<file path="src/rtl/cacheline_adaptor.sv">
// -----------------------------------------------------------------------------
// cacheline_adaptor
//
// Bridges the cache's 256-bit pmem port to a 64-bit burst memory interface.
// A line read becomes a 4-beat read burst and a line write-back becomes a
// 4-beat write burst. One resp_o pulse is returned per line.
//
// Ports:
//   clk        clock, all state changes on posedge
//   rst        asynchronous reset, active-low
//   line_i     write-back line from the cache
//   line_o     filled line to the cache (the internal line buffer)
//   address_i  line address from the cache
//   read_i     cache line read request
//   write_i    cache line write request (wins over read_i)
//   resp_o     one-cycle pulse when the whole line has been transferred
//   burst_i    read beat from memory
//   burst_o    write beat to memory
//   address_o  line-aligned burst address to memory
//   read_o     memory burst read
//   write_o    memory burst write
//   resp_i     memory beat accepted / valid
//   err_o      sticky watchdog error (only with CACHELINE_ADAPTOR_TIMEOUT_EN)
//
// Optional feature: define CACHELINE_ADAPTOR_TIMEOUT_EN to add a watchdog
// that abandons a burst after TIMEOUT_CYCLES cycles without resp_i.
// -----------------------------------------------------------------------------
module cacheline_adaptor #(
   parameter int LINE_WIDTH  = 256,
   parameter int BURST_WIDTH = 64,
`ifdef CACHELINE_ADAPTOR_TIMEOUT_EN
   parameter int ADDR_WIDTH  = 32,
   parameter int TIMEOUT_CYCLES = 1024
`else
   parameter int ADDR_WIDTH  = 32
`endif
) (
   input  logic                   clk,
   input  logic                   rst,
   input  logic [LINE_WIDTH-1:0]  line_i,
   output logic [LINE_WIDTH-1:0]  line_o,
   input  logic [ADDR_WIDTH-1:0]  address_i,
   input  logic                   read_i,
   input  logic                   write_i,
   output logic                   resp_o,
   input  logic [BURST_WIDTH-1:0] burst_i,
   output logic [BURST_WIDTH-1:0] burst_o,
   output logic [ADDR_WIDTH-1:0]  address_o,
   output logic                   read_o,
   output logic                   write_o,
`ifdef CACHELINE_ADAPTOR_TIMEOUT_EN
   input  logic                   resp_i,
   output logic                   err_o
`else
   input  logic                   resp_i
`endif
);

   localparam int BEATS  = LINE_WIDTH / BURST_WIDTH;
   localparam int BEAT_W = $clog2(BEATS);
   localparam int OFF_W  = $clog2(LINE_WIDTH / 8);
   localparam logic [BEAT_W-1:0] LAST_BEAT = BEAT_W'(BEATS - 1);

   typedef enum logic [1:0] {
      IDLE = 2'd0,
      RD   = 2'd1,
      WR   = 2'd2,
      DONE = 2'd3
   } state_t;

   state_t                 state_q, state_d;
   logic [BEAT_W-1:0]      beat_q, beat_d;
   logic [LINE_WIDTH-1:0]  line_q, line_d;
   logic [ADDR_WIDTH-1:0]  addr_q, addr_d;
   logic [BURST_WIDTH-1:0] burst_q, burst_d;
   logic                   read_q, read_d;
   logic                   write_q, write_d;
   logic                   resp_q, resp_d;
   logic [ADDR_WIDTH-1:0]  line_addr_s;
   logic                   unused_s;

`ifdef CACHELINE_ADAPTOR_TIMEOUT_EN
   localparam int CNT_W = $clog2(TIMEOUT_CYCLES) + 1;
   logic [CNT_W-1:0]       cnt_q, cnt_d;
   logic                   err_q, err_d;
`endif

   // Byte offset within the line is dropped: bursts always start line-aligned.
   assign line_addr_s = {address_i[ADDR_WIDTH-1:OFF_W], {OFF_W{1'b0}}};
   assign unused_s    = ^address_i[OFF_W-1:0];

   // Next-state, datapath and registered-output computation.
   always_comb begin
      state_d = state_q;
      beat_d  = beat_q;
      line_d  = line_q;
      addr_d  = addr_q;
      burst_d = {BURST_WIDTH{1'b0}};
      read_d  = 1'b0;
      write_d = 1'b0;
      resp_d  = 1'b0;
`ifdef CACHELINE_ADAPTOR_TIMEOUT_EN
      cnt_d   = cnt_q;
      err_d   = err_q;
`endif
      case (state_q)
         IDLE: begin
            if (write_i) begin
               line_d  = line_i;
               addr_d  = line_addr_s;
               beat_d  = {BEAT_W{1'b0}};
               state_d = WR;
            end else if (read_i) begin
               addr_d  = line_addr_s;
               beat_d  = {BEAT_W{1'b0}};
               state_d = RD;
            end else begin
               state_d = IDLE;
            end
         end
         RD: begin
            if (resp_i) begin
               for (int b = 0; b < BEATS; b++) begin
                  if (beat_q == BEAT_W'(b)) begin
                     line_d[b*BURST_WIDTH +: BURST_WIDTH] = burst_i;
                  end else begin
                     line_d[b*BURST_WIDTH +: BURST_WIDTH] = line_q[b*BURST_WIDTH +: BURST_WIDTH];
                  end
               end
               beat_d  = beat_q + BEAT_W'(1);
               state_d = (beat_q == LAST_BEAT) ? DONE : RD;
            end else begin
               state_d = RD;
            end
         end
         WR: begin
            if (resp_i) begin
               beat_d  = beat_q + BEAT_W'(1);
               state_d = (beat_q == LAST_BEAT) ? DONE : WR;
            end else begin
               state_d = WR;
            end
         end
         DONE: begin
            // Requests are not sampled here; the cache drops them on resp_o.
            state_d = IDLE;
         end
         default: begin
            state_d = IDLE;
         end
      endcase

`ifdef CACHELINE_ADAPTOR_TIMEOUT_EN
      // Watchdog: abandon the burst so the cache never waits forever.
      if ((state_q == RD) || (state_q == WR)) begin
         if (resp_i) begin
            cnt_d = {CNT_W{1'b0}};
         end else if (cnt_q == CNT_W'(TIMEOUT_CYCLES - 1)) begin
            cnt_d   = {CNT_W{1'b0}};
            err_d   = 1'b1;
            state_d = DONE;
         end else begin
            cnt_d = cnt_q + CNT_W'(1);
         end
      end else begin
         cnt_d = {CNT_W{1'b0}};
      end
`endif

      // Outputs are registered, so derive them from the next state.
      read_d  = (state_d == RD);
      write_d = (state_d == WR);
      resp_d  = (state_d == DONE);
      if (state_d == WR) begin
         for (int b = 0; b < BEATS; b++) begin
            if (beat_d == BEAT_W'(b)) begin
               burst_d = line_d[b*BURST_WIDTH +: BURST_WIDTH];
            end else begin
               burst_d = burst_d;
            end
         end
      end else begin
         burst_d = {BURST_WIDTH{1'b0}};
      end
   end

   // State, datapath and output registers; reset aborts any burst at once.
   always_ff @(posedge clk or negedge rst) begin
      if (!rst) begin
         state_q <= IDLE;
         beat_q  <= {BEAT_W{1'b0}};
         line_q  <= {LINE_WIDTH{1'b0}};
         addr_q  <= {ADDR_WIDTH{1'b0}};
         burst_q <= {BURST_WIDTH{1'b0}};
         read_q  <= 1'b0;
         write_q <= 1'b0;
         resp_q  <= 1'b0;
`ifdef CACHELINE_ADAPTOR_TIMEOUT_EN
         cnt_q   <= {CNT_W{1'b0}};
         err_q   <= 1'b0;
`endif
      end else begin
         state_q <= state_d;
         beat_q  <= beat_d;
         line_q  <= line_d;
         addr_q  <= addr_d;
         burst_q <= burst_d;
         read_q  <= read_d;
         write_q <= write_d;
         resp_q  <= resp_d;
`ifdef CACHELINE_ADAPTOR_TIMEOUT_EN
         cnt_q   <= cnt_d;
         err_q   <= err_d;
`endif
      end
   end

   assign line_o    = line_q;
   assign address_o = addr_q;
   assign burst_o   = burst_q;
   assign read_o    = read_q;
   assign write_o   = write_q;
   assign resp_o    = resp_q;
`ifdef CACHELINE_ADAPTOR_TIMEOUT_EN
   assign err_o     = err_q;
`endif

endmodule

</file>
<file path="config.mk">
export PLATFORM = ihp-sg13g2
export DESIGN_NAME = cacheline_adaptor
export DESIGN_NICKNAME = d
export VERILOG_FILES = /design/src/rtl/cacheline_adaptor.sv
export SDC_FILE = /design/constraint.sdc
export NUM_CORES = 1
export LEC_CHECK = 0
export BUFFER_PORTS_ARGS = -buffer_cell sg13g2_buf_2
export CORE_ASPECT_RATIO = 0.7
export CORE_MARGIN = 17
export CORE_UTILIZATION = 40
export CTS_BUF_LIST = sg13g2_buf_8
export CTS_CLUSTER_DIAMETER = 30
export CTS_CLUSTER_SIZE = 4
export DETAILED_ROUTE_END_ITERATION = 8
export GPL_TIMING_DRIVEN = 0
export MAX_ROUTING_LAYER = Metal4
export PLACE_DENSITY = 0.69
export SETUP_SLACK_MARGIN = 0.3
export SLEW_MARGIN = 20
export SYNTH_ARGS = -nofsm -noshare
export SYNTH_HDL_FRONTEND = slang
export SYNTH_SLANG_ARGS = --single-unit
</file>
<file path="constraint.sdc">
create_clock -name clk -period 1.4 [get_ports clk]
set_input_delay 0.14 -clock clk [delete_from_list [all_inputs] [get_ports clk]]
set_output_delay 0.14 -clock clk [all_outputs]
set_load 0.03 [all_outputs]
</file>
==> impl_metrics.toml, run 1 <==
[route]
viasPerCell = 6.52
wl_metal2_um = 69300
wl_per_cell_um = 42.1
detail_route.iter0.violations = 2206
drc_errors = 0
dr_wl_metal3_um = 60000
routed_wl_um = 143000
drt-pass1-iter-count = 5
dr_total_vias = 22200
drtAntennaViolNets = 0
wl_metal4_um = 14000

[timing]
worstMarginPinSlew_ps = 361
fin_crit_ps = 1780
rsz0062_at_grt = "yes"
max_slew_margin = 0.856
finalClockSkew_ps = 15.7
drv_slew = 0
fmax_mhz = 562
hold_violations = 0
fin_crit_sh = 1.27
finalWorstSetupSlack_ps = -379
setup_viol = 240
drv_fanout = 1

[floorplanning]
row_count = 62
start_util = 0.406
tap_cells = 0
io_pins = 712
core-area_mm2 = 0.0793
die-area_mm2 = 0.101
die_y_um = 271
die_x_um = 373

[cts]
h-tree-depth = 4
cts.sinks = 354
clkTransAtPathRegs_ps = 30
root_buffer = "buf_8"
cts_tree = "done"
tritoncts.num_buffers = 121
clk-insertion-delay-late_ps = 380
clk_path_buf_depth = 3

[place]
gp_congestion = 0.752
io_buffers = 699
dpl.hpwl_um = 105000
post_dp_cell_area_mm2 = 0.0401

[worst_setup_path]
critPathTopFamily = "buffers and inverters"
cp_num_buf_inv = 9
slowest_stage = "a221oi_1"
worstPathCellList = "buf_8, buf_16, buf_16, buf_16, nor2b_2, a21oi_1, or2_1, buf_8, buf_16, buf_16, buf_16, buf_8, a221oi_1, a22oi_1, and4_1"
required_ps = 1630
end_kind = "register"
path_max_fanout = 8
slowest_delay_ps = 210
worstSetupPathType = "register to register"
worstPathArrival_ps = 2010
crit_path_start_kind = "register"
cpMostUsedCell = "buf_16"

[global_route]
grt_pass1_wl_um = 188000
grt_remaining_overflow = 0
grt_util_all_layers = 0.233
antenna_found_initial = 0
grt_max_degree = 17
grt_pass1_vias = 20800

[status]
violations = "fanout limit, setup timing"
status = "finished with violations"

[pwr]
p_leak_nw = 2190
p_per_area_mw_per_mm2 = 1210
ir_worst_vdd_v = 0.0395
p_total_mw = 67.1

[yosys]
yosysTopAreaCell = "dfrbpq_1"
synth_ff_type = "dfrbpq_1"
avgSynthCellArea_um2 = 17.0
synth_seq_area_share = 0.539
synth_top_area_frac = 0.539
synth_warnings = 1
netlist_area_mm2 = 0.0322
ys_ff_latch = 354
ys_types = 35
syn-instance-count = 1893
ys_top_cells_by_area = "dfrbpq_1 54%, a22oi_1 7.5%, nand2_1 7.3%"

[cells_and_area]
antennaDiodeCount = 0
final_nets = 3718
synthToLayoutAreaGrowth_pct = 72.4
post-route-cell-area_mm2 = 0.0555
post_route_cells_drive_above_1_share = 0.436

[run]
maxCapViolCount = 0

[hold_path]
hold_path_class = "input port to register"
routing by layer:
layer | vias up | GRT usage | part of all wire
Metal5 | - | - | 0
Metal4 | 0 | 0.0205 | 0.098
Metal3 | 1622 | 0.264 | 0.42
Metal2 | 10800 | 0.405 | 0.48
Metal1 | 9748 | - | -
report_power, final:
group          internal, mW  switching, mW
clock network          6.83           3.82
logic                  16.7           17.8
registers              20.1           1.84
total                  43.7           23.5
cell usage after synthesis (50+ instances only):
master    count
dfrbpq_1    354
nand2_1     322
a22oi_1     223
inv_1       172
nand3_1     131
and2_1       83
nor2_1       77
a21oi_1      67
buf_1        66
and4_1       64
a221oi_1     50
nand2b_1     50
cell type report:
cell class	instances	area, um^2
timing repair buffer	1341	17400
fill	3297	23800
clock inverter	41	261
buffer	190	4190
tie	5	36.3
clock buffer	129	3040
multi-input combinational	1174	12200
inverter	174	994
sequential	354	17300
worst reg2reg max path: stages, from the launching register on:
cell and delay [ps]:
dfrbpq_2 180, buf_8 80, buf_16 80, buf_16 70
buf_16 70, nor2b_2 90, a21oi_1 50, or2_1 130
buf_8 90, buf_16 80, buf_16 80, buf_16 70
buf_8 70, a221oi_1 210, a22oi_1 130, and4_1 160
what timing repair did:
action / CTS / global route
setup endpoints to repair: 376 / 374
resized for setup: 627 / 307
pin swaps: 194 / 140
hold buffers: 175 / 0
setup buffers: 157 / 114
hold endpoints to repair: 174 / 0
path summary, 6_finish.rpt:
kind | start | endpoint | slack (ps) | cells after the start
setup / recovery | state_q[0] | burst_o[14] | -380 | 15
hold / removal | line_i[154] | line_o[154] | 40 | 3
min in group asynchronous | rst | line_o[62] | 420 | 3
setup reg to reg | state_q[0] | burst_o[14] | -380 | 15
hold reg to reg | line_o[37] | line_o[37] | 290 | 2
max in group asynchronous | rst | line_o[225] | 290 | 5
through the flow:
step	std cells	TNS, ps	util	hold WS (ps)	setup WS [ps]
2_1_floorplan	1897	0	-	237	154
3_3_place_gp	2596	-1159570	0.487	283	-3470
3_5_place_dp	2792	-238910	0.505	287	-1300
4_1_cts	3294	-19800	0.661	1.57	-249
5_1_grt	3408	-61800	0.700	3.98	-439
6_report	3408	-38150	0.700	40.6	-379
cells in the final DEF (no fill, tap or decap), drive strengths merged:
cell	count
nand3	131
o21ai	10
or4	1
a21o	1
mux4	1
nand3b	2
or2	3
a221oi	50
nand2b	51
nand4	2
nor2	82
dfrbpq	354
a21oi	67
buf	1485
nand2	325
tielo	5
inv	215
nor3	4
or3	1
and2	85
a22oi	223
nor2b	44
dlygate4sd3	175
mux2	27
and4	64
registers in the layout (all words and copies together) (netlist names):
signal and cells:
resp_o 1, write_o 1, burst_o 64, line_o 256, read_o 1, beat_q 2
address_o 27, state_q 2
kinds of logic (layout without fill, tap and decap cells):
kind of cell    after synthesis  count (layout)  share of synthesized area
mux                          28              28                     0.0164
flops                       354             354                      0.539
other cells                   1               5                   0.000226
buf+inv                     364            1875                      0.110
simple gates                795             795                      0.215
compound gates              351             351                      0.120
No activity file was read; power rests on OpenSTA's default activity.
==> run 2: changes to the inputs <==
--- a/config.mk
+++ b/config.mk
@@ -7,7 +7,7 @@
 export LEC_CHECK = 0
 export BUFFER_PORTS_ARGS = -buffer_cell sg13g2_buf_2
 export CORE_ASPECT_RATIO = 0.7
-export CORE_MARGIN = 17
+export CORE_MARGIN = 35
 export CORE_UTILIZATION = 40
 export CTS_BUF_LIST = sg13g2_buf_8
 export CTS_CLUSTER_DIAMETER = 30
@@ -15,7 +15,7 @@
 export DETAILED_ROUTE_END_ITERATION = 8
 export GPL_TIMING_DRIVEN = 0
 export MAX_ROUTING_LAYER = Metal4
-export PLACE_DENSITY = 0.69
+export PLACE_DENSITY = 0.68
 export SETUP_SLACK_MARGIN = 0.3
 export SLEW_MARGIN = 20
 export SYNTH_ARGS = -nofsm -noshare
==> run 2 against run 1 <==
The run still ends with fanout limit, setup timing unresolved. Die area rose by 24%. Total power is essentially flat. First-iteration DRC count increased by 17%. Cell count decreased by 1.8%. Wire length is 7.5% higher. Hold slack gained 3.4 ps. Setup slack gained 17 ps. Core utilization decreased by 0.41 points. Largest cell class unchanged.
==> impl_metrics.toml, run 2 (same netlist as run 1, synthesis figures left out) <==
[cts]
clkTransAtPathRegs_ps = 30
cts_tree = "done"
clk_path_buf_depth = 3
clk-insertion-delay-late_ps = 370
h-tree-depth = 4
root_buffer = "buf_8"
tritoncts.num_buffers = 127
cts.sinks = 354

[timing]
finalClockSkew_ps = 14.8
worstMarginPinSlew_ps = 351
drv_fanout = 1
fin_setup_tns_ps = -23670
hold_violations = 0
finalWorstSetupSlack_ps = -362
drv_slew = 0
fmax_mhz = 567
fin_crit_sh = 1.26
fin_crit_ps = 1760
max_slew_margin = 0.860
setup_viol = 200
rsz0062_at_grt = "yes"

[status]
violations = "fanout limit, setup timing"
status = "finished with violations"

[route]
drc_errors = 0
dr_total_vias = 21900
viasPerCell = 6.55
drtAntennaViolNets = 0
detail_route.iter0.violations = 2583
routed_wl_um = 154000
drt-pass1-iter-count = 5
wl_per_cell_um = 46.1

[floorplanning]
start_util = 0.405
core-area_mm2 = 0.0794
die_x_um = 409
row_count = 62
io_pins = 712
tap_cells = 0
die_y_um = 307
die-area_mm2 = 0.126

[cells_and_area]
largest_register_ffs = 256
post-route-cell-area_mm2 = 0.0552
synthToLayoutAreaGrowth_pct = 71.7
antennaDiodeCount = 0
num-fill-cells = 3401
post_route_cells_drive_above_1_share = 0.433
final_nets = 3644
mostFrequentLayoutCells = "756 x buf_2, 352 x dfrbpq_1, 246 x buf_8"
final_common_cell = "buf_2"

[worst_setup_path]
worstPathArrival_ps = 2010
worst_r2r_path_depth = 12
worstReg2RegStart = "beat_q[0]"
crit_path_start_kind = "register"
worstPathCellList = "buf_8, buf_16, nor2_2, a21oi_2, or2_1, buf_8, buf_16, buf_8, buf_8, a221oi_1, a22oi_1, and4_1"
path_max_fanout = 8
r2r_slack_ps = -360
cp_num_buf_inv = 6
slowest_stage = "a221oi_1"
critPathTopFamily = "compound AO/OA/AOI/OAI gates"
reg2reg_to = "burst_o[11]"
cpMostUsedCell = "buf_8"
worstSetupPathType = "register to register"
cp.depth = 12
required_ps = 1640
slowest_delay_ps = 260
end_kind = "register"

[hold_path]
hold_start = "line_i[16]"
whs_path_depth = 3
min_to = "line_o[16]"
hold_path_class = "input port to register"

[pwr]
ir_worst_vdd_v = 0.0405
p_per_area_mw_per_mm2 = 1220
p_total_mw = 67.2
p_leak_nw = 2200

[global_route]
grt_pass1_wl_um = 198000
grt_util_all_layers = 0.202
grt_max_degree = 17
antenna_found_initial = 1
grt_remaining_overflow = 0
grt_pass1_vias = 20700

[place]
dpl.hpwl_um = 118000
post_dp_cell_area_mm2 = 0.0401
io_buffers = 699
gp_congestion = 0.729

[run]
maxCapViolCount = 0
==> run 2: cell types whose count changed in the layout (fill, tap and decap cells not counted), moves of 4 or more <==
cell           previous run  this run
buf_1                   281       206
buf_16                  134       146
buf_2                   770       756
buf_8                   261       246
dlygate4sd3_1           175       190
inv_1                   180       193
inv_2                    31        35
nand2_1                 165       192
nand2_2                 160       133
nor2_1                   70        65
nor2_2                   12        17
==> run 2: layout make-up <==
cell class,instances,area [um^2],share of cell area
plain buffers,190,4410,0.0798
clock buffers,131,3090,0.0559
clock inverters,56,348,0.00631
inverters,174,985,0.0178
multi-input cells,1174,12100,0.219
flip-flops and latches,354,17300,0.314
tie cells,5,36.3,0.000657
repair buffers,1261,16900,0.307
==> run 2: stage by stage <==
| step | worst slack (ps) | cells | util | hold WS (ps) |
|---|---|---|---|---|
| after floorplan | 154 | 1897 | - | 237 |
| after global placement | -3510 | 2596 | 0.486 | 283 |
| after detailed placement | -1130 | 2794 | 0.505 | 287 |
| after CTS | -283 | 3254 | 0.648 | 1.67 |
| after global routing | -425 | 3345 | 0.696 | 4.43 |
| final | -362 | 3345 | 0.696 | 44.0 |
==> run 2: where the power goes <==
group | internal [mW] | total (mW) | switching, mW
Clock | 6.97 | 10.9 | 3.90
Combinational | 16.7 | 34.6 | 17.9
Sequential | 20.1 | 21.7 | 1.62
==> run 2: routing by layer <==
layer,track usage,up-vias,routed length [um]
Metal5,-,-,0
Metal4,0.0208,0,14100
Metal3,0.220,1591,62400
Metal2,0.360,10700,77600
Metal1,-,9603,-
==> run 2: repair_timing <==
| action | CTS | global route |
|---|---|---|
| gates cloned | 0 | 0 |
| setup buffers | 86 | 88 |
| gates resized for setup | 540 | 357 |
| hold buffers | 187 | 3 |
| pin swaps | 148 | 116 |
| setup endpoints to repair | 390 | 384 |
| hold endpoints to repair | 187 | 3 |
==> run 2: worst max path at each step <==
stage	startpoint	slack (ps)	to
2_1_floorplan	beat_q[1]	150	burst_o[11]
3_3_place_gp	rst	-3510	line_o[233]
3_5_place_dp	state_q[1]	-1130	burst_o[57]
4_1_cts	state_q[0]	-280	burst_o[18]
5_1_grt	state_q[0]	-430	burst_o[26]
6_report	beat_q[0]	-360	burst_o[11]
==> run 2: tightest hold or removal path, stage by stage <==
cell	delay (ps)
buf_2	50
a22oi_1	100
nand2_2	50
==> run 3: changes to the inputs <==
--- a/config.mk
+++ b/config.mk
@@ -5,6 +5,7 @@
 export SDC_FILE = /design/constraint.sdc
 export NUM_CORES = 1
 export LEC_CHECK = 0
+export ABC_AREA = 1
 export BUFFER_PORTS_ARGS = -buffer_cell sg13g2_buf_2
 export CORE_ASPECT_RATIO = 0.7
 export CORE_MARGIN = 35
@@ -15,7 +16,7 @@
 export DETAILED_ROUTE_END_ITERATION = 8
 export GPL_TIMING_DRIVEN = 0
 export MAX_ROUTING_LAYER = Metal4
-export PLACE_DENSITY = 0.68
+export PLACE_DENSITY = 0.66
 export SETUP_SLACK_MARGIN = 0.3
 export SLEW_MARGIN = 20
 export SYNTH_ARGS = -nofsm -noshare
==> run 3 against run 2 <==
The run still ends with fanout limit, setup timing unresolved. Global-route usage grew 2.2 points. Clock power grew 28%. Combinational power grew 26%. First-iteration DRC count shrank 4.3%. Critical path depth grew 3. Synthesized area grew 24%. Core utilization shrank 5.0 points. Non-clock buffer count grew 6. Hold slack lost 16 ps. Cell count grew 25%. Critical path type unchanged. Largest cell class is now multi-input combinational cells. Largest power group unchanged. Highest routed layer unchanged.
==> impl_metrics.toml, run 3 <==
[worst_setup_path]
end_kind = "register"
cp-endpoint = "burst_o[38]"
cp-startpoint = "state_q[1]"
crit_path_start_kind = "register"
worst_r2r_path_depth = 15
worstReg2RegStart = "state_q[1]"
reg2reg_to = "burst_o[38]"
r2r_slack_ps = -220
worstSetupPathType = "register to register"
worstPathArrival_ps = 1910
path_max_fanout = 8
required_ps = 1690

[floorplanning]
die-area_mm2 = 0.149
core-area_mm2 = 0.0983
tap_cells = 0
io_pins = 712
start_util = 0.406
row_count = 69
die_x_um = 447
die_y_um = 334

[pwr]
power_frac_seq = 0.282
pwr-share-clk = 0.174
p_total_mw = 80.0
p_per_area_mw_per_mm2 = 1260
ir_worst_vdd_v = 0.0339
p_int_mw = 50.2
power_frac_comb = 0.544
p_leak_nw = 2830
p_switching_mw = 29.8
swShare = 0.372

[route]
wl_per_cell_um = 47.5
drtAntennaViolNets = 0
routed_wl_um = 199000
dr_total_vias = 27000
wl_metal4_um = 13800
viasPerCell = 6.44
wl_metal2_um = 97300
detail_route.iter0.violations = 2471
dr_wl_metal3_um = 88100
drt-pass1-iter-count = 5
drc_errors = 0

[yosys]
synth_comb_area_leader = "simple AND/OR/NAND/NOR gates"
synthTopCellsByCount = "435 x nand2_1, 435 x nor2_1, 354 x dfrbpq_1, 303 x nand3_1, 221 x nand2_2"
avgSynthCellArea_um2 = 14.7
synth_xor_area_frac = 0.000728
synth_top_area_frac = 0.435
synth_warnings = 1
synth-compound-area-share = 0.0593
synthMuxAreaShare = 0.0123
synth_ff_type = "dfrbpq_1"
ys_ff_latch = 354
ys_types = 26
synthSimpleGateAreaFrac = 0.398
ys_top_cells_by_area = "dfrbpq_1 44%, nand2_1 7.9%, nor2_1 7.9%"
syn-instance-count = 2710
yosysTopAreaCell = "dfrbpq_1"
netlist_area_mm2 = 0.0399
synth_seq_area_share = 0.435

[cells_and_area]
post_route_cells_drive_above_1_share = 0.502
synthToLayoutAreaGrowth_pct = 59.3
largest_register_ffs = 256
final_nets = 4475
antennaDiodeCount = 0
post-route-cell-area_mm2 = 0.0635
mostFrequentLayoutCells = "790 x buf_2, 440 x nand2_2, 433 x nor2_1"
final_common_cell = "buf_2"
final_util = 0.646

[cts]
clk_path_buf_depth = 4
clk-insertion-delay-late_ps = 420
clkTransAtPathRegs_ps = 20
tritoncts.num_buffers = 164
root_buffer = "buf_8"
h-tree-depth = 5
cts.sinks = 354
cts_tree = "done"

[timing]
hold_violations = 0
setup_viol = 98
finalClockSkew_ps = 10.3
finalWorstSetupSlack_ps = -221
worstMarginPinSlew_ps = 428
drv_fanout = 1
max_slew_margin = 0.829
drv_slew = 0
fmax_mhz = 617
fin_crit_ps = 1620
rsz0062_at_grt = "yes"
fin_crit_sh = 1.16

[hold_path]
hold_start = "line_i[20]"
whs_path_depth = 5
hold_path_class = "input port to register"

[place]
io_buffers = 699
place_ws_ps = -1620
gp_congestion = 0.719
post_dp_cell_area_mm2 = 0.0482
dpl.hpwl_um = 159000

[global_route]
grt_pass1_vias = 25500
antenna_found_initial = 1
grt_remaining_overflow = 0
grt_util_all_layers = 0.224
grt_pass1_wl_um = 258000
grt_max_degree = 17

[run]
maxCapViolCount = 0

[status]
violations = "fanout limit, setup timing"
status = "finished with violations"
-- run 3: layout make-up --
cell class,count,area [um^2]
sequential,354,17300
clock buffer,177,4170
tie,5,36.3
clock inverter,65,390
inverter,9,85.3
timing repair buffer,1238,15400
buffer,219,5040
multi-input combinational,2127,21000
fill,4972,34800
-- run 3: worst max-delay path, cell delays in order (launching register included) --
cell and delay (ps):
dfrbpq_2 180, buf_8 70, buf_2 80, xor2_1 210
nand2_1 130, nand2_1 70, nor2_2 60, nor2_2 70
buf_8 90, buf_16 90, buf_16 80, buf_8 90
nand2_2 110, nand2_2 50, nor2_2 40, nor2b_2 50
-- run 3: per-stage QoR --
step	TNS, ps	hold slack [ps]	cells
floorplan	0	237	2714
finish	-11340	28.2	4194
global placement	-1257030	309	3413
detailed placement	-360130	310	3683
CTS	-12380	0.0462	4119
global route	-20600	-4.32	4194
-- run 3: power groups by stage --
stage	Clock [mW]	Combinational (mW)	Sequential, mW
floorplan	0	16.0	26.1
global placement	0	30.6	22.6
detailed placement	0	32.2	22.5
CTS	13.7	39.1	22.4
global route	14.3	45.4	22.8
finish	13.9	43.5	22.6
-- run 3: repair_timing --
action                                 CTS  global route
gates resized for setup                626           407
setup buffers                           96            67
hold buffers                            98             8
setup endpoints to repair              369           371
pin swaps                              194           164
endpoints found under the hold margin  197             9
cloned                                   0             0
-- run 3: how the worst min path moves through the flow --
| stage | end | slack, ps |
|---|---|---|
| after floorplan | address_o[10] | 240 |
| after global placement | address_o[23] | 310 |
| after detailed placement | address_o[19] | 310 |
| after CTS | line_o[26] | 0.05 |
| after global routing | line_o[215] | -4 |
| final | line_o[20] | 30 |
-- run 3: routing by layer --
| metal | vias to the layer above | global-route usage | part of all wire |
|---|---|---|---|
| Metal2 | 13300 | 0.389 | 0.49 |
| Metal4 | 0 | 0.00749 | 0.069 |
| Metal3 | 1586 | 0.265 | 0.44 |
| Metal5 | - | - | 0 |
| Metal1 | 12100 | - | - |
-- run 3: logic make-up (layout without fill, tap and decap cells) --
| kind of cell | after synthesis | after routing |
|---|---|---|
| and+or+nand+nor | 1838 | 1838 |
| DFF | 354 | 354 |
| muxes | 27 | 27 |
| other | 1 | 5 |
| buffers and inverters | 228 | 1708 |
| AOI/OAI and AO/OA | 260 | 260 |
| xor gates and xnor gates | 2 | 2 |
